Note: the PDK is modified. The flow below ran on IHP SG13G2 with a modified .lib file, in which the cells' delays, pin capacitances and power were randomly rescaled. The results are therefore not those of the original IHP SG13G2. The other PDK files (.lef, .gds, wire RC) are unchanged.

--- config.mk ---
export PLATFORM = ihp-sg13g2
export DESIGN_NAME = dcache_refill_ctrl
export DESIGN_NICKNAME = d
export VERILOG_FILES = /design/src/rtl/dcache_refill_ctrl_pkg.sv /design/src/rtl/dcache_refill_ctrl_watchdog.sv /design/src/rtl/dcache_refill_ctrl.sv
export SDC_FILE = /design/constraint.sdc
export NUM_CORES = 1
export LEC_CHECK = 0
export BUFFER_PORTS_ARGS = -buffer_cell sg13g2_buf_4
export CORE_MARGIN = 24
export CORE_UTILIZATION = 30
export DETAILED_ROUTE_END_ITERATION = 10
export LIB_FILES = /design/modified/sg13g2_stdcell_typ_1p20V_25C.lib
export SYNTH_ARGS = -nofsm -noshare
export SYNTH_HDL_FRONTEND = slang
export SYNTH_SLANG_ARGS = --single-unit
--- constraint.sdc ---
create_clock -name clk -period 1.7 [get_ports clk]
set_input_delay 0.34 -clock clk [delete_from_list [all_inputs] [get_ports clk]]
set_output_delay 0.34 -clock clk [all_outputs]
set_load 0.02 [all_outputs]
--- src/rtl/dcache_refill_ctrl_pkg.sv ---
// Shared definitions for the dcache refill controller.
//  - default address/line widths and watchdog limit
//  - FSM state encoding
`ifndef MEM_ADDRESS_LEN
`define MEM_ADDRESS_LEN 16
`endif

package dcache_refill_ctrl_pkg;

    localparam int ADDR_W_DEF      = `MEM_ADDRESS_LEN;
    localparam int LINE_W_DEF      = 128;
    localparam int TIMEOUT_CYC_DEF = 64;

    typedef enum logic [2:0] {
        ST_IDLE    = 3'd0,
        ST_WB_REQ  = 3'd1,
        ST_WB_WAIT = 3'd2,
        ST_RD_REQ  = 3'd3,
        ST_RD_WAIT = 3'd4,
        ST_RESP    = 3'd5,
        ST_ERR     = 3'd6
    } state_t;

endpackage

--- src/rtl/dcache_refill_ctrl_watchdog.sv ---
// Watchdog counter for the refill controller's WAIT states.
//  clk, reset    : clock / async active-low reset
//  i_clr         : restart the count (asserted on the cycle before a WAIT state)
//  i_en          : count this cycle (asserted while in a WAIT state)
//  o_timeout     : count has reached TIMEOUT_CYC-1 while enabled
module dcache_refill_ctrl_watchdog #(
    parameter int TIMEOUT_CYC = 64
) (
    input  logic clk,
    input  logic reset,
    input  logic i_clr,
    input  logic i_en,
    output logic o_timeout
);

    localparam int CNT_W = $clog2(TIMEOUT_CYC) + 1;
    localparam logic [CNT_W-1:0] LIMIT = CNT_W'(TIMEOUT_CYC - 1);

    logic [CNT_W-1:0] r_cnt;

    // Saturates at LIMIT; the FSM leaves the WAIT state on that cycle anyway.
    always_ff @(posedge clk or negedge reset) begin
        if (!reset)
            r_cnt <= '0;
        else if (i_clr)
            r_cnt <= '0;
        else if (i_en && (r_cnt != LIMIT))
            r_cnt <= r_cnt + 1'b1;
    end

    assign o_timeout = i_en && (r_cnt == LIMIT);

endmodule

--- src/rtl/dcache_refill_ctrl.sv ---
// Data-cache miss handler towards the memory controller's dcache port.
// On a miss it optionally writes back the dirty victim, then reads the
// missing line and returns it to the cache. One miss in flight at a time;
// a watchdog aborts a miss whose memory response never arrives.
//  miss_req/miss_addr/victim_*      : miss request from the cache (taken in IDLE)
//  busy                             : miss in progress
//  refill_valid/addr/data           : one-cycle line return
//  refill_err                       : one-cycle abort indication
//  from_dcache/is_write/addr_dcache/
//  write_addr/data_from_cache       : request to the memory controller
//  read_ready_for_dcache/
//  written_data_ack/data_to_cache   : responses from the memory controller
module dcache_refill_ctrl
    import dcache_refill_ctrl_pkg::*;
#(
    parameter int ADDR_W      = ADDR_W_DEF,
    parameter int LINE_W      = LINE_W_DEF,
    parameter int TIMEOUT_CYC = TIMEOUT_CYC_DEF
) (
    input  logic              clk,
    input  logic              reset,
    input  logic              miss_req,
    input  logic [ADDR_W-1:0] miss_addr,
    input  logic              victim_dirty,
    input  logic [ADDR_W-1:0] victim_addr,
    input  logic [LINE_W-1:0] victim_data,
    output logic              busy,
    output logic              refill_valid,
    output logic [ADDR_W-1:0] refill_addr,
    output logic [LINE_W-1:0] refill_data,
    output logic              refill_err,
    output logic              from_dcache,
    output logic              is_write,
    output logic [ADDR_W-1:0] addr_dcache,
    output logic [ADDR_W-1:0] write_addr,
    output logic [LINE_W-1:0] data_from_cache,
    input  logic              read_ready_for_dcache,
    input  logic              written_data_ack,
    input  logic [LINE_W-1:0] data_to_cache
);

    state_t            r_state, w_next;
    logic [ADDR_W-1:0] r_miss_addr;
    logic [ADDR_W-1:0] r_victim_addr;
    logic [LINE_W-1:0] r_victim_data;
    logic [LINE_W-1:0] r_refill_data;
    logic              w_accept;
    logic              w_in_wait;
    logic              w_timeout;

    assign w_accept  = (r_state == ST_IDLE) && miss_req;
    assign w_in_wait = (r_state == ST_WB_WAIT) || (r_state == ST_RD_WAIT);

    // Every REQ state is followed by its WAIT state, so clearing in REQ
    // starts each WAIT with a count of zero.
    dcache_refill_ctrl_watchdog #(
        .TIMEOUT_CYC (TIMEOUT_CYC)
    ) u_watchdog (
        .clk       (clk),
        .reset     (reset),
        .i_clr     (from_dcache),
        .i_en      (w_in_wait),
        .o_timeout (w_timeout)
    );

    always_ff @(posedge clk or negedge reset) begin
        if (!reset) begin
            r_state       <= ST_IDLE;
            r_miss_addr   <= '0;
            r_victim_addr <= '0;
            r_victim_data <= '0;
            r_refill_data <= '0;
        end else begin
            r_state <= w_next;
            if (w_accept) begin
                r_miss_addr   <= miss_addr;
                r_victim_addr <= victim_addr;
                r_victim_data <= victim_data;
            end
            if ((r_state == ST_RD_WAIT) && read_ready_for_dcache)
                r_refill_data <= data_to_cache;
        end
    end

    // Responses only count in the matching WAIT state; a response on the
    // timeout cycle takes priority over the abort.
    always_comb begin
        w_next = r_state;
        case (r_state)
            ST_IDLE:    if (miss_req) w_next = victim_dirty ? ST_WB_REQ : ST_RD_REQ;
            ST_WB_REQ:  w_next = ST_WB_WAIT;
            ST_WB_WAIT: if (written_data_ack)      w_next = ST_RD_REQ;
                        else if (w_timeout)        w_next = ST_ERR;
            ST_RD_REQ:  w_next = ST_RD_WAIT;
            ST_RD_WAIT: if (read_ready_for_dcache) w_next = ST_RESP;
                        else if (w_timeout)        w_next = ST_ERR;
            ST_RESP:    w_next = ST_IDLE;
            ST_ERR:     w_next = ST_IDLE;
            default:    w_next = ST_IDLE;
        endcase
    end

    always_comb begin
        busy         = 1'b0;
        refill_valid = 1'b0;
        refill_err   = 1'b0;
        from_dcache  = 1'b0;
        is_write     = 1'b0;
        if (r_state != ST_IDLE)  busy = 1'b1;
        if (r_state == ST_RESP)  refill_valid = 1'b1;
        if (r_state == ST_ERR)   refill_err = 1'b1;
        if ((r_state == ST_WB_REQ) || (r_state == ST_RD_REQ))  from_dcache = 1'b1;
        if ((r_state == ST_WB_REQ) || (r_state == ST_WB_WAIT)) is_write = 1'b1;
    end

    // Addresses/data come straight from the latches, which only change on
    // acceptance in IDLE, so they are stable for the whole transaction.
    assign addr_dcache     = r_miss_addr;
    assign refill_addr     = r_miss_addr;
    assign write_addr      = r_victim_addr;
    assign data_from_cache = r_victim_data;
    assign refill_data     = r_refill_data;

endmodule

--- ihp-sg13g2_excerpts/config.mk ---
# Some lines of ihp-sg13g2/config.mk
# The design's config.mk overrides what is set with ?=.
export DONT_USE_CELLS += \
sg13g2_lgcp_1 \
sg13g2_sighold \
sg13g2_slgcp_1 \
sg13g2_dfrbp_2
export CORE_MARGIN ?= 17.5
export PLACE_DENSITY ?= 0.65
export MIN_ROUTING_LAYER    ?= Metal2
export MAX_ROUTING_LAYER    ?= Metal5
--- ihp-sg13g2_excerpts/tech.lef ---
# Some lines of ihp-sg13g2/lef/sg13g2_tech.lef
LAYER Metal2
  TYPE ROUTING ;
  DIRECTION VERTICAL ;
  PITCH 0.48 ;
  WIDTH 0.20 ;
END Metal2
LAYER Metal3
  TYPE ROUTING ;
  DIRECTION HORIZONTAL ;
  PITCH 0.42 ;
  WIDTH 0.20 ;
END Metal3
LAYER Metal4
  TYPE ROUTING ;
  DIRECTION VERTICAL ;
  PITCH 0.48 ;
  WIDTH 0.20 ;
END Metal4
LAYER Metal5
  TYPE ROUTING ;
  DIRECTION HORIZONTAL ;
  PITCH 0.42 ;
  WIDTH 0.20 ;
END Metal5
# Some lines of ihp-sg13g2/lef/sg13g2_stdcell.lef
SITE CoreSite
  CLASS CORE ;
  SIZE 0.48 BY 3.78 ;
END CoreSite
--- ihp-sg13g2_excerpts/setRC.tcl ---
# Some lines of ihp-sg13g2/setRC.tcl
# kohm/um and pF/um, for estimates until the routed wires are extracted.
set_layer_rc -layer Metal2 -resistance 2.53519E-03 -capacitance 1.69121E-04
set_layer_rc -layer Metal3 -resistance 1.54329E-03 -capacitance 1.82832E-04
set_layer_rc -layer Metal4 -resistance 6.31424E-04 -capacitance 1.66454E-04
set_layer_rc -layer Metal5 -resistance 6.84051E-04 -capacitance 8.57431E-05
set_wire_rc -signal -resistance 2.07259E-03 -capacitance 1.73072E-04
set_wire_rc -clock -resistance 2.48603E-03 -capacitance 1.44812E-04
--- ihp-sg13g2_excerpts/modified/cells.lib ---
/* Modified .lib (not the original IHP SG13G2 values) */
/* An excerpt, not the whole library; the values are the modified ones that the flow read. Cells:
   for some kinds of gate, the type with the most instances after synthesis (run 1). It also covers
   part of the worst setup path after layout (run 1). Delay tables are given for some arcs of that
   path, cut to the rows and columns near its slews and loads. Where several tables fit an arc's
   edges, the slowest sets its delay; tables that set no delay on this path are left out. Further
   tables are examples, with their first few index points only. Other cells, attributes and tables
   are omitted. */
/* /design/modified/sg13g2_stdcell_typ_1p20V_25C.lib (modified) */
library (sg13g2_stdcell_typ_1p20V_25C) {
  delay_model : table_lookup;
  capacitive_load_unit (1,pf);
  leakage_power_unit : "1pW";
  time_unit : "1ns";
  voltage_unit : "1V";
  input_threshold_pct_fall : 50;
  input_threshold_pct_rise : 50;
  nom_voltage : 1.2;
  output_threshold_pct_fall : 50;
  output_threshold_pct_rise : 50;
  slew_lower_threshold_pct_fall : 20;
  slew_lower_threshold_pct_rise : 20;
  slew_upper_threshold_pct_fall : 80;
  slew_upper_threshold_pct_rise : 80;
  power_lut_template (POWER_7x7ds1) {
    variable_1 : input_transition_time;
    variable_2 : total_output_net_capacitance;
  }
  lu_table_template (TIMING_DELAY_7x7ds1) {
    variable_1 : input_net_transition;
    variable_2 : total_output_net_capacitance;
  }
  power_lut_template (passive_POWER_7x1ds1) {
    variable_1 : input_transition_time;
  }
  cell (sg13g2_a21oi_1) {
    area : 9.072;
    cell_leakage_power : 119.056;
    pin (Y) {
      direction : "output";
      function : "!((A1*A2)+B1)";
      timing () {
        related_pin : "A1";
        timing_sense : negative_unate;
        timing_type : combinational;
        cell_rise (TIMING_DELAY_7x7ds1) {
          index_1 ("0.0186, 0.0966");
          index_2 ("0.001, 0.0234");
          values ( \
            "0.0389355, 0.148323", \
            "0.0602977, 0.175264" \
          );
        }
      }
    }
    pin (A1) {
      direction : "input";
      capacitance : 0.0036167;
    }
    pin (A2) {
      direction : "input";
      capacitance : 0.00365939;
    }
    pin (B1) {
      direction : "input";
      capacitance : 0.00345395;
    }
  }
  cell (sg13g2_and4_1) {
    area : 14.5152;
    cell_leakage_power : 349.391;
    pin (X) {
      direction : "output";
      function : "(A*B*C*D)";
      timing () {
        related_pin : "A";
        timing_sense : positive_unate;
        timing_type : combinational;
        cell_rise (TIMING_DELAY_7x7ds1) {
          index_1 ("0.0186, 0.0966");
          index_2 ("0.001, 0.0234, 0.039");
          values ( \
            "0.0989912, 0.171086, 0.21073", \
            "0.125158, 0.197849, 0.237423" \
          );
        }
      }
    }
    pin (A) {
      direction : "input";
      capacitance : 0.00286742;
    }
    pin (B) {
      direction : "input";
      capacitance : 0.00301991;
    }
    pin (C) {
      direction : "input";
      capacitance : 0.00301434;
    }
    pin (D) {
      direction : "input";
      capacitance : 0.00302397;
    }
  }
  cell (sg13g2_buf_2) {
    area : 9.072;
    pin (X) {
      direction : "output";
      function : "A";
      timing () {
        related_pin : "A";
        timing_sense : positive_unate;
        timing_type : combinational;
        cell_fall (TIMING_DELAY_7x7ds1) {
          index_1 ("0.0186, 0.0966");
          index_2 ("0.0468, 0.078");
          values ( \
            "0.10786, 0.138781", \
            "0.140931, 0.171927" \
          );
        }
      }
    }
    pin (A) {
      direction : "input";
      capacitance : 0.00298596;
    }
  }
  cell (sg13g2_buf_8) {
    area : 23.5872;
    cell_leakage_power : 1212.21;
    pin (X) {
      direction : "output";
      function : "A";
      internal_power () {
        related_pin : "A";
        rise_power (POWER_7x7ds1) {
          index_1 ("0.0186, 0.0966, 0.174");
          index_2 ("0.001, 0.1872, 0.312");
          values ( \
            "0.0284176, 0.0316677, 0.0318321", \
            "0.0278578, 0.0301068, 0.0308844", \
            "0.0282076, 0.0296361, 0.0298136" \
          );
        }
      }
    }
    pin (A) {
      direction : "input";
      capacitance : 0.00976499;
    }
  }
  cell (sg13g2_dfrbpq_1) {
    area : 48.9888;
    cell_leakage_power : 821.931;
    pin (Q) {
      direction : "output";
      function : "IQ";
      timing () {
        related_pin : "CLK";
        timing_sense : non_unate;
        timing_type : rising_edge;
        cell_fall (TIMING_DELAY_7x7ds1) {
          index_1 ("0.0186, 0.0966");
          index_2 ("0.0234, 0.039, 0.0648");
          values ( \
            "0.202844, 0.236419, 0.291833", \
            "0.239447, 0.273155, 0.32854" \
          );
        }
      }
    }
    pin (CLK) {
      direction : "input";
      capacitance : 0.00296356;
      internal_power () {
        rise_power (passive_POWER_7x1ds1) {
          index_1 ("0.0186, 0.0966, 0.174");
          values ( \
            "0.0100526, 0.00970106, 0.00972508" \
          );
        }
      }
    }
    pin (D) {
      direction : "input";
      capacitance : 0.00151899;
    }
    pin (RESET_B) {
      direction : "input";
      capacitance : 0.00544273;
    }
    ff (IQ,IQN) {
      clear : "RESET_B'";
      clocked_on : "CLK";
      next_state : "D";
    }
  }
  cell (sg13g2_inv_1) {
    area : 5.4432;
    cell_leakage_power : 120.966;
    pin (Y) {
      direction : "output";
      function : "!(A)";
      timing () {
        related_pin : "A";
        timing_sense : negative_unate;
        timing_type : combinational;
        cell_rise (TIMING_DELAY_7x7ds1) {
          index_1 ("0.0186, 0.0966, 0.174");
          index_2 ("0.001, 0.0234, 0.039");
          values ( \
            "0.0230325, 0.0950845, 0.143513", \
            "0.0446134, 0.142664, 0.193023", \
            "0.0553944, 0.180354, 0.236585" \
          );
        }
      }
    }
    pin (A) {
      direction : "input";
      capacitance : 0.00312552;
    }
  }
  cell (sg13g2_mux2_1) {
    area : 18.144;
    cell_leakage_power : 330.094;
    pin (X) {
      direction : "output";
      function : "(!S*A0)+(S*A1)";
      timing () {
        related_pin : "S";
        timing_sense : negative_unate;
        timing_type : combinational;
        when : "(A0 * !A1)";
        cell_rise (TIMING_DELAY_7x7ds1) {
          index_1 ("0.0186, 0.0966, 0.174");
          index_2 ("0.001, 0.0234");
          values ( \
            "0.0866715, 0.138603", \
            "0.111647, 0.163657", \
            "0.12718, 0.17917" \
          );
        }
      }
      internal_power () {
        related_pin : "S";
        rise_power (POWER_7x7ds1) {
          index_1 ("0.0186, 0.0966, 0.174");
          index_2 ("0.001, 0.0234");
          values ( \
            "0.00698911, 0.00728217", \
            "0.00691878, 0.00719698", \
            "0.00689476, 0.00711844" \
          );
        }
      }
    }
    pin (A0) {
      direction : "input";
      capacitance : 0.00367033;
    }
    pin (A1) {
      direction : "input";
      capacitance : 0.00380769;
    }
    pin (S) {
      direction : "input";
      capacitance : 0.00666641;
    }
  }
  cell (sg13g2_nand2_1) {
    area : 7.2576;
    cell_leakage_power : 101.557;
    pin (Y) {
      direction : "output";
      function : "!(A*B)";
    }
    pin (A) {
      direction : "input";
      capacitance : 0.00314566;
    }
    pin (B) {
      direction : "input";
      capacitance : 0.00324615;
    }
  }
  cell (sg13g2_nand2b_2) {
    area : 14.5152;
    pin (Y) {
      direction : "output";
      function : "!(!A_N*B)";
      timing () {
        related_pin : "B";
        timing_sense : negative_unate;
        timing_type : combinational;
        cell_fall (TIMING_DELAY_7x7ds1) {
          index_1 ("0.0186, 0.0966, 0.174");
          index_2 ("0.001, 0.0468");
          values ( \
            "0.0186976, 0.0877853", \
            "0.0330129, 0.115856", \
            "0.0409655, 0.140253" \
          );
        }
      }
    }
    pin (A_N) {
      direction : "input";
      capacitance : 0.00239765;
    }
    pin (B) {
      direction : "input";
      capacitance : 0.00612107;
    }
  }
  cell (sg13g2_nor2_1) {
    area : 7.2576;
    cell_leakage_power : 147.604;
    pin (Y) {
      direction : "output";
      function : "!(A+B)";
    }
    pin (A) {
      direction : "input";
      capacitance : 0.00264539;
    }
    pin (B) {
      direction : "input";
      capacitance : 0.00253958;
    }
  }
  cell (sg13g2_nor2_2) {
    area : 10.8864;
    pin (Y) {
      direction : "output";
      function : "!(A+B)";
      timing () {
        related_pin : "A";
        timing_sense : negative_unate;
        timing_type : combinational;
        cell_rise (TIMING_DELAY_7x7ds1) {
          index_1 ("0.0966, 0.174");
          index_2 ("0.0234, 0.039");
          values ( \
            "0.138267, 0.184882", \
            "0.162337, 0.211671" \
          );
        }
      }
    }
    pin (A) {
      direction : "input";
      capacitance : 0.00504889;
    }
    pin (B) {
      direction : "input";
      capacitance : 0.00487576;
    }
  }
  cell (sg13g2_o21ai_1) {
    area : 9.072;
    cell_leakage_power : 226.686;
    pin (Y) {
      direction : "output";
      function : "!((A1+A2)*B1)";
      timing () {
        related_pin : "A1";
        timing_sense : negative_unate;
        timing_type : combinational;
        cell_rise (TIMING_DELAY_7x7ds1) {
          index_1 ("0.0186, 0.0966, 0.174");
          index_2 ("0.001, 0.0234, 0.039");
          values ( \
            "0.0528048, 0.176665, 0.261477", \
            "0.0753252, 0.202265, 0.287301", \
            "0.0899684, 0.224174, 0.309521" \
          );
        }
      }
    }
    pin (A1) {
      direction : "input";
      capacitance : 0.00323669;
    }
    pin (A2) {
      direction : "input";
      capacitance : 0.00320698;
    }
    pin (B1) {
      direction : "input";
      capacitance : 0.00308124;
    }
  }
  cell (sg13g2_or2_1) {
    area : 9.072;
    cell_leakage_power : 234.386;
    pin (X) {
      direction : "output";
      function : "(A+B)";
      timing () {
        related_pin : "B";
        timing_sense : positive_unate;
        timing_type : combinational;
        cell_fall (TIMING_DELAY_7x7ds1) {
          index_1 ("0.0186, 0.0966, 0.174");
          index_2 ("0.001, 0.0234, 0.039");
          values ( \
            "0.111821, 0.196034, 0.242646", \
            "0.15337, 0.238707, 0.285743", \
            "0.182838, 0.270145, 0.317483" \
          );
        }
      }
    }
    pin (A) {
      direction : "input";
      capacitance : 0.0021725;
    }
    pin (B) {
      direction : "input";
      capacitance : 0.00202147;
    }
  }
  cell (sg13g2_xnor2_1) {
    area : 14.5152;
    cell_leakage_power : 294.098;
    pin (Y) {
      direction : "output";
      function : "!(A^B)";
      timing () {
        related_pin : "A";
        timing_sense : non_unate;
        timing_type : combinational;
        cell_rise (TIMING_DELAY_7x7ds1) {
          index_1 ("0.0186, 0.0966, 0.174");
          index_2 ("0.001, 0.0234, 0.039");
          values ( \
            "0.0538521, 0.184551, 0.273584", \
            "0.0811184, 0.216397, 0.30579", \
            "0.0980567, 0.243903, 0.334069" \
          );
        }
      }
    }
    pin (A) {
      direction : "input";
      capacitance : 0.00663371;
    }
    pin (B) {
      direction : "input";
      capacitance : 0.00600421;
    }
  }
}
# results with the modified .lib
; ---- Cells and area after synthesis (run 1), for the excerpt's cell types
[synth_cells_by_type]
columns = lib_cell, count, total_area_um2
row1 = dfrbpq_1, 298, 14598.7
row2 = mux2_1, 290, 5261.8
row3 = buf_8, 23, 542.5
row4 = o21ai_1, 10, 90.7
row5 = nor2_1, 8, 58.1
row6 = inv_1, 8, 43.5
row7 = a21oi_1, 6, 54.4
row8 = nand2_1, 5, 36.3
row9 = buf_2, 4, 36.3
row10 = and4_1, 3, 43.5
row11 = or2_1, 3, 27.2
row12 = xnor2_1, 2, 29.0
row13 = nand2b_2, 1, 14.5
row14 = nor2_2, 1, 10.9
row15 = types not in the excerpt (14), 50, 508.0
row16 = total, 712, 21355.5

; ---- Worst setup path after layout (run 1), arc by arc
; Extracted parasitics: loads include the wires, and delays are computed at the effective capacitance, not at the whole load.
[layout_path_start]
kind = register -> register
launch_clock_arrival_ns = 0.2831
[layout_arcs]
columns = lib_cell, arc, edges, wire_delay_in_ns, input_transition_ns, load_cap_pF, arc_delay_ns, out_arrival_ns
row1 = dfrbpq_1, CLK to Q, rise to fall, 0.0000, 0.0249, 0.0432, 0.2480, 0.5310
row2 = nor2_2, A to Y, fall to rise, 0.0008, 0.1332, 0.0254, 0.1556, 0.6874
row3 = nand2b_2, B to Y, rise to fall, 0.0002, 0.1267, 0.0122, 0.0578, 0.7453
row4 = or2_1, B to X, fall to fall, 0.0000, 0.0433, 0.0189, 0.1923, 0.9376
row5 = buf_8, A to X, fall to fall, 0.0006, 0.0976, 0.0635, 0.1065, 1.0447
row6 = buf_2, A to X, fall to fall, 0.0031, 0.0360, 0.0632, 0.1308, 1.1786
row7 = buf_8, A to X, fall to fall, 0.0009, 0.0927, 0.0277, 0.0948, 1.2742
row8 = buf_2, A to X, fall to fall, 0.0004, 0.0244, 0.0632, 0.1259, 1.4004
row9 = buf_2, A to X, fall to fall, 0.0003, 0.0926, 0.0656, 0.1575, 1.5583
row10 = mux2_1, S to X, fall to rise, 0.0006, 0.0960, 0.0046, 0.1199, 1.6788
[layout_path_end]
arrival_ns = 1.6788
required_time_ns = 1.8726
path_slack_ns = 0.1938

# results with the modified .lib
==> impl_metrics.tcl, run 1 <==
set metrics [dict create \
    taps 0 \
    grt-ovfl-total 0 \
    start_kind "flip-flop" \
    synth_nets 1006 \
    ys_types 28 \
    holdCritPathClass "primary input to flip-flop" \
    worstMarginPinSlew_ps 249 \
    run_status "finished clean" \
    final_cells 1421 \
    clock_sinks 298 \
    relSlewSlack 0.901 \
    grt_max_degree 9 \
    clock_skew_ps 5.81 \
    ir_drop_uv 7610 \
    cts_hold_buf 0 \
    cp_data_required_time_ps 1870 \
    fp.dieW_um 315 \
    grt_usage 0.0786 \
    numCtsBuffers 47 \
    drt_first_pass_iters 4 \
    final_common_cell "buf_4" \
    htreeDepth 3 \
    wl_per_cell_um 43.1 \
    grt_setup_unrepaired "false" \
    maxCapViolations 0 \
    worstPathMaxFanout 8 \
    clockRootBuffer "buf_8" \
    rows 69 \
    finalCritPeriodShare 0.886 \
    cts_tree "done" \
    num_vias 8038 \
    setup_viol 0 \
    die_y_um 315 \
    wl_metal4_um 579 \
    dp_hpwl_um 52300 \
    clkTransAtPathRegs_ps 20 \
    antenna_cells 0 \
    synthCells 712 \
    clock.fmax_mhz 664 \
    start_util 0.307 \
    postLayoutCellArea_um2 32300 \
    wl_um 61200 \
    synthToLayoutAreaGrowth_pct 51.3 \
    slew_viol_final 0 \
    cts.path.max_buffers 3 \
    grt_pass1_vias 9286 \
    place_congestion 0.636 \
    vias_per_cell 5.66 \
    io_pins 603 \
    numPortBuffers 602 \
    metal2Wirelength_um 32700 \
    ys_ff_latch 298 \
    holdWs_ps 211 \
    syn_area_per_cell_um2 30.0 \
    clk-insertion-delay-late_ps 290 \
    power.density_nw_per_um2 905 \
    drc 0 \
    arrival_ps 1680 \
    design.core.area_um2 69500 \
    ys_warn_count 1 \
    die-area_um2 99100 \
    drv_fanout 0 \
    p_leak_nw 4900 \
    final_cell_mix "608 x buf_4, 298 x dfrbpq_1, 290 x mux2_1" \
    dp_cells 1371 \
    min_period_ps 1510 \
    cp-end-kind "flip-flop" \
    crit_type "flip-flop to flip-flop" \
    drt_iter0_markers 327 \
    drive_above_1_share 0.482 \
    yosysSeqAreaShare 0.684 \
    wl_metal3_um 27900 \
    antenna_found_initial 0 \
    synthesis.area_um2 21400 \
    final_net_count 1714 \
    post_dp_cell_area_um2 30200 \
    hold_viol_final 0 \
    ant_nets 0 \
    grt_pass1_wl_um 83600 \
    tns_ps 0 \
]
## power breakdown
part | internal, W | switching [W]
sequential | 0.0130 | 0.00154
combinational | 0.00461 | 0.00489
clock | 0.00299 | 0.00221
## per-layer routing
| layer | GRT usage | vias to the layer above | part of all wire |
|---|---|---|---|
| Metal2 | 0.190 | 3836 | 0.53 |
| Metal4 | 0.000819 | 0 | 0.0095 |
| Metal1 | - | 4168 | - |
| Metal5 | 0 | - | 0 |
| Metal3 | 0.129 | 34 | 0.46 |
## cell usage after synthesis
master,number,area [µm²]
o21ai_1,10,90.7
nor4_1,2,21.8
dfrbpq_1,298,14600
mux2_1,290,5260
and3_1,2,25.4
or3_1,2,25.4
buf_8,23,543
nand3_1,2,18.1
nor3_1,1,9.07
a21o_1,1,12.7
xnor2_1,2,29.0
a22oi_1,1,10.8
buf_4,10,145
nor2b_1,1,9.07
and4_1,3,43.5
a21oi_1,6,54.4
nand4_1,1,10.9
a221oi_1,2,29.0
nor2_2,1,10.9
or2_1,3,27.2
nand2_1,5,36.3
nand2b_1,4,36.3
and2_1,1,9.07
buf_1,20,145
buf_2,4,36.3
nand2b_2,1,14.5
nor2_1,8,58.1
inv_1,8,43.5
## final timing paths
check	from	end	slack, ps	depth (start not counted)
min in group asynchronous	reset	refill_data[126]$_DFFE_PN0P_	350	2
min reg2reg	u_watchdog.r_cnt[6]$_DFFE_PN0P_	u_watchdog.r_cnt[6]$_DFFE_PN0P_	270	2
min	victim_data[55]	data_from_cache[55]$_DFFE_PN0P_	210	2
max reg2reg	r_state[1]$_DFFE_PN0P_	data_from_cache[58]$_DFFE_PN0P_	190	9
max in group asynchronous	reset	refill_data[121]$_DFFE_PN0P_	820	4
max	r_state[1]$_DFFE_PN0P_	data_from_cache[58]$_DFFE_PN0P_	190	9
## final cells by class
cell class	count	area, µm²
fill	3758	37200
sequential	298	14600
timing repair buffer	716	9760
multi-input combinational	349	5840
clock buffer	50	2070
inverter	8	43.5
## stage by stage
stage | utilization | total power, W | setup WS (ps)
finish | 0.465 | 0.0292 | 194
global route | 0.465 | 0.0305 | 66.0
CTS | 0.465 | 0.0295 | 60.8
detailed placement | 0.435 | 0.0242 | -108
global placement | 0.435 | 0.0241 | 286
floorplan | - | 0.0188 | 689
## repair_timing
action	CTS	global route
setup buffers	0	0
setup endpoints to repair	7	8
gates cloned	0	0
gates resized for setup	1	1
## state kept, by name (all words and copies together) (netlist names)
name,count
refill_data,128
u_watchdog.r_cnt,7
r_state,3
addr_dcache,16
data_from_cache,128
write_addr,16
## logic make-up after synthesis
| family | after synthesis | share of synthesized area |
|---|---|---|
| buf+inv | 65 | 0.0427 |
| flops | 298 | 0.684 |
| xor+xnor | 2 | 0.00136 |
| simple gates | 37 | 0.0167 |
| compound gates | 20 | 0.00926 |
| mux | 290 | 0.246 |
## critical path, cell delays in order, from the launching register on
cell and delay (ps):
dfrbpq_1 250, nor2_2 160, nand2b_2 60, or2_1 190, buf_8 110, buf_2 130
buf_8 90, buf_2 130, buf_2 160, mux2_1 120
(Power assumes the default switching activity.)
==> inputs of run 2 (changes only) <==
--- a/config.mk
+++ b/config.mk
@@ -7,9 +7,10 @@
 export LEC_CHECK = 0
 export BUFFER_PORTS_ARGS = -buffer_cell sg13g2_buf_4
 export CORE_MARGIN = 24
-export CORE_UTILIZATION = 30
+export CORE_UTILIZATION = 43
 export DETAILED_ROUTE_END_ITERATION = 10
 export LIB_FILES = /design/modified/sg13g2_stdcell_typ_1p20V_25C.lib
+export PLACE_DENSITY = 0.78
 export SYNTH_ARGS = -nofsm -noshare
 export SYNTH_HDL_FRONTEND = slang
 export SYNTH_SLANG_ARGS = --single-unit
==> constraint.sdc (replaced) <==
create_clock -name clk -period 1.37 [get_ports clk]
set_input_delay 0.274 -clock clk [delete_from_list [all_inputs] [get_ports clk]]
set_output_delay 0.274 -clock clk [all_outputs]
set_load 0.02 [all_outputs]
# results with the modified .lib
==> run 2 against run 1 <==
Effect of this change:
- die area is 26% lower
- sequential share of layout area is 0.28 points lower
- combinational power is 24% higher
- non-clock buffer count is 12 higher
- highest routed layer unchanged
- hold slack worse by 56 ps
- clock skew is 1.6 ps higher
- sequential power is 25% higher
- flip-flop and latch count stayed put
- register-to-register slack worse by 80 ps
- cell count is 0.84% higher
==> impl_metrics.tcl, run 2 (same netlist as run 1, synthesis figures left out) <==
set metrics [dict create \
    clock_sinks 298 \
    setup_viol 0 \
    drive_above_1_share 0.495 \
    worstMarginPinSlew_ps 249 \
    htreeDepth 3 \
    grt_setup_unrepaired "false" \
    cp_num_buf_inv 4 \
    drt_first_pass_iters 4 \
    ant_nets 0 \
    grt_max_degree 9 \
    rrSetupSlack_ps 110 \
    design.core.area_um2 48800 \
    drv_fanout 0 \
    ir_drop_uv 14000 \
    start_kind "flip-flop" \
    worstPathCellList "nor2_2 -> nand2_1 -> nor2_1 -> buf_8 -> buf_8 -> buf_1 -> buf_2 -> mux2_1" \
    num_vias 7938 \
    min_period_ps 1260 \
    final_common_cell "buf_4" \
    clkTransAtPathRegs_ps 20 \
    cp_slowest_cell "buf_2" \
    die_y_um 271 \
    relSlewSlack 0.901 \
    drc 0 \
    worstPathMaxFanout 8 \
    regToRegStartpoint "r_state[1]$_DFFE_PN0P_" \
    post_dp_cell_area_um2 30400 \
    drt_iter0_markers 347 \
    slew_viol_final 0 \
    dp_hpwl_um 50900 \
    postLayoutCellArea_um2 32500 \
    post_cts_resized 0 \
    start_util 0.437 \
    final_cell_mix "608 x buf_4, 298 x dfrbpq_1, 290 x mux2_1" \
    crit_type "flip-flop to flip-flop" \
    grt-ovfl-total 0 \
    startpoint "r_state[1]$_DFFE_PN0P_" \
    io_pins 603 \
    antenna_cells 0 \
    r2r_cells 8 \
    holdCritPathClass "primary input to flip-flop" \
    clock.fmax_mhz 794 \
    cp-end-kind "flip-flop" \
    p_leak_nw 2490 \
    r2r_end "refill_data[60]$_DFFE_PN0P_" \
    cts_tree "done" \
    rows 58 \
    maxCapViolations 0 \
    holdWs_ps 155 \
    clockRootBuffer "buf_8" \
    cp_data_required_time_ps 1530 \
    final_net_count 1726 \
    critPathMaxStageDelay_ps 180 \
    die-area_um2 73400 \
    cts.path.max_buffers 3 \
    wl_um 59300 \
    wl_per_cell_um 41.3 \
    cts_hold_buf 0 \
    vias_per_cell 5.54 \
    hp-start "victim_data[66]" \
    run_status "finished clean" \
    arrival_ps 1420 \
    grt_usage 0.103 \
    numPortBuffers 602 \
    synthToLayoutAreaGrowth_pct 52.3 \
    taps 0 \
    numCtsBuffers 47 \
    antenna_found_initial 0 \
    cts_setup_buffers 0 \
    grt_pass1_vias 8963 \
    fp.dieW_um 271 \
    crit_top_cell "buf_8" \
    min_to "data_from_cache[66]$_DFFE_PN0P_" \
    critPathTopFamily "buffers and inverters" \
    grt_pass1_wl_um 81600 \
    hold_depth 2 \
    finalCritPeriodShare 0.919 \
    hold_viol_final 0 \
    clk-insertion-delay-late_ps 280 \
    clock_skew_ps 7.40 \
    place_congestion 0.638 \
    power.density_nw_per_um2 1120 \
    fin_util 0.666 \
    tns_ps 0 \
]
## run 2: cell types whose count changed in the layout (fill, tap and decap cells not counted)
cell	before	now
buf_1	83	70
buf_8	16	21
buf_2	18	38
## run 2: final cells by class
cell class | count | area [µm²]
fillers | 2027 | 16300
flip-flops and latches | 298 | 14600
repair buffers | 728 | 9960
multi-input cells | 349 | 5840
clock buffers | 50 | 2070
inverters | 8 | 43.5
## run 2: how the worst max path moves through the flow
stage                                            end  slack (ps)  depth (start not counted)
floorplan           data_from_cache[100]$_DFFE_PN0P_         360                          8
global placement    data_from_cache[116]$_DFFE_PN0P_         210                          7
detailed placement       refill_data[17]$_DFFE_PN0P_          10                          8
CTS                      refill_data[25]$_DFFE_PN0P_          40                          8
global route                            refill_valid          10                          4
finish                   refill_data[60]$_DFFE_PN0P_         110                          8
## run 2: worst reg2reg max path, stage delays in order, from the launching register on
cell and delay, ps:
dfrbpq_1 170, nor2_2 120, nand2_1 80, nor2_1 140, buf_8 120, buf_8 60
buf_1 140, buf_2 180, mux2_1 140
## run 2: power breakdown
part / internal [W] / switching [W]
combinational: 0.00576 / 0.00605
clock: 0.00371 / 0.00266
sequential: 0.0161 / 0.00197
total: 0.0256 / 0.0107
## run 2: through the flow
stage | cells | power (W) | setup WS, ps
detailed placement | 1383 | 0.0301 | 11.7
global placement | 1378 | 0.0298 | 213
global route | 1433 | 0.0377 | 13.9
CTS | 1433 | 0.0365 | 37.1
floorplan | 712 | 0.0234 | 359
finish | 1433 | 0.0363 | 111
## run 2: layer usage
layer	vias up	routed length, µm	GRT usage
Metal2	3705	33000	0.261
Metal3	50	25700	0.161
Metal4	0	523	0
Metal5	-	0	0
Metal1	4183	-	-
==> inputs of run 3 (changes only) <==
--- a/config.mk
+++ b/config.mk
@@ -7,10 +7,10 @@
 export LEC_CHECK = 0
 export BUFFER_PORTS_ARGS = -buffer_cell sg13g2_buf_4
 export CORE_MARGIN = 24
-export CORE_UTILIZATION = 43
+export CORE_UTILIZATION = 48
 export DETAILED_ROUTE_END_ITERATION = 10
 export LIB_FILES = /design/modified/sg13g2_stdcell_typ_1p20V_25C.lib
-export PLACE_DENSITY = 0.78
+export PLACE_DENSITY = 0.83
 export SYNTH_ARGS = -nofsm -noshare
 export SYNTH_HDL_FRONTEND = slang
 export SYNTH_SLANG_ARGS = --single-unit
==> constraint.sdc (replaced) <==
create_clock -name clk -period 1.32 [get_ports clk]
set_input_delay 0.264 -clock clk [delete_from_list [all_inputs] [get_ports clk]]
set_output_delay 0.264 -clock clk [all_outputs]
set_load 0.02 [all_outputs]
# results with the modified .lib
==> run 3 against run 2 <==
Effect of this change:
- first-iteration DRC count grew 18%
- final area shrank 0.27%
- highest routed layer is now Metal5
- power grew 4.2%
- largest cell class unchanged
- cell count shrank 0.14%
- clock skew grew 3.7 ps
- via count grew 3.3%
- clock-buffer cell count is the same
- sequential power grew 4%
- critical path depth shrank 4
- largest power group unchanged
==> impl_metrics.tcl, run 3 (same netlist as run 1, synthesis figures left out) <==
set metrics [dict create \
    post_cts_resized 0 \
    fillCellCount 1613 \
    power.density_nw_per_um2 1170 \
    dp_hpwl_um 52000 \
    antenna_cells 0 \
    final_net_count 1724 \
    setup_viol 0 \
    metal2Wirelength_um 33600 \
    run_status "finished clean" \
    multi_input_comb_area_um2 5840 \
    fp.dieW_um 259 \
    taps 0 \
    cts_setup_buffers 0 \
    final_cells 1431 \
    io_pins 603 \
    start_util 0.487 \
    wl_um 62100 \
    htreeDepth 3 \
    p_sw_w 0.0113 \
    relSlewSlack 0.906 \
    hold_viol_final 0 \
    worstMarginPinSlew_ps 236 \
    clock_sinks 298 \
    intPower_w 0.0265 \
    drt_first_pass_iters 4 \
    cts_tree "done" \
    rows 55 \
    dp_cells 1381 \
    final_common_cell "buf_4" \
    maxCapViolations 0 \
    finalCritPeriodShare 0.924 \
    clock_skew_ps 11.1 \
    holdCritPathClass "primary input to flip-flop" \
    holdWs_ps 143 \
    grt_max_degree 9 \
    die_y_um 259 \
    drc 0 \
    drt_iter0_markers 408 \
    cts_hold_buf 0 \
    die-area_um2 67000 \
    vias_per_cell 5.73 \
    numCtsBuffers 47 \
    regArea_um2 14600 \
    ir_drop_uv 16300 \
    clock.fmax_mhz 820 \
    grt_pass1_wl_um 84500 \
    min_period_ps 1220 \
    comb_power_share 0.327 \
    clkPwrFrac 0.175 \
    arrival_ps 960 \
    grt-ovfl-total 0 \
    clockRootBuffer "buf_8" \
    slew_viol_final 0 \
    cts.path.max_buffers 3 \
    clkTransAtPathRegs_ps 20 \
    crit_type "flip-flop to output pin" \
    wl_metal3_um 27100 \
    p_leak_nw 1920 \
    grt_pass1_vias 9046 \
    ant_nets 0 \
    wl_per_cell_um 43.4 \
    sequentialPowerShare 0.498 \
    final_cell_mix "606 x buf_4, 298 x dfrbpq_1, 290 x mux2_1" \
    cp-end-kind "output pin" \
    drive_above_1_share 0.489 \
    grt_setup_unrepaired "false" \
    drv_fanout 0 \
    worstPathMaxFanout 8 \
    numPortBuffers 602 \
    cp_data_required_time_ps 1060 \
    start_kind "flip-flop" \
    synthToLayoutAreaGrowth_pct 51.9 \
    design.core.area_um2 43800 \
    place_congestion 0.629 \
    sw_frac_of_total 0.298 \
    antenna_found_initial 0 \
    wl_metal4_um 1390 \
    tns_ps 0 \
    num_vias 8198 \
    grt_usage 0.118 \
    clk-insertion-delay-late_ps 280 \
]
-- run 3: area by class of cell --
type,instances,share of cell area
clock buffer,50,0.0639
inverter,8,0.00140
multi-input combinational,349,0.180
sequential,298,0.450
timing repair buffer,726,0.304
-- run 3: path summary, 6_finish.rpt --
| kind | from | to | slack, ps | cells after the start |
|---|---|---|---|---|
| min in group asynchronous | reset | refill_data[9]$_DFFE_PN0P_ | 280 | 2 |
| worst min register to register | u_watchdog.r_cnt[6]$_DFFE_PN0P_ | u_watchdog.r_cnt[6]$_DFFE_PN0P_ | 270 | 2 |
| worst max register to register | r_state[1]$_DFFE_PN0P_ | refill_data[52]$_DFFE_PN0P_ | 140 | 8 |
| worst max-delay path | r_state[0]$_DFFE_PN0P_ | refill_err | 100 | 4 |
| max in group asynchronous | reset | refill_data[54]$_DFFE_PN0P_ | 610 | 4 |
| worst min-delay path | data_to_cache[59] | refill_data[59]$_DFFE_PN0P_ | 140 | 2 |
-- run 3: metrics by stage --
stage	utilization	instance area (µm²)	total power (W)	setup slack (ps)
detailed placement	0.693	30400	0.0312	72.0
global placement	0.693	30300	0.0309	114
floorplan	-	21400	0.0242	309
CTS	0.740	32400	0.0380	61.4
global route	0.740	32400	0.0392	4.12
finish	0.740	32400	0.0378	101
-- run 3: layer usage --
metal / vias up / global-route usage / share of wire
Metal5: - / 0 / 0.00013
Metal4: 2 / 0.000653 / 0.022
Metal3: 127 / 0.181 / 0.44
Metal2: 3873 / 0.301 / 0.54
Metal1: 4196 / - / -
-- run 3: worst max-delay path, cell delays in order, from the launching register on --
cell and delay [ps]:
dfrbpq_1 170, buf_1 130, inv_1 140, and3_1 140, buf_4 90
-- run 3: power by group through the flow --
stage / logic, W / clock network, W / registers (W)
3_3_place_gp: 0.0122 / 0 / 0.0187
5_1_grt: 0.0131 / 0.00697 / 0.0192
6_report: 0.0124 / 0.00663 / 0.0188
4_1_cts: 0.0125 / 0.00665 / 0.0189
2_1_floorplan: 0.00362 / 0 / 0.0206
3_5_place_dp: 0.0124 / 0 / 0.0188
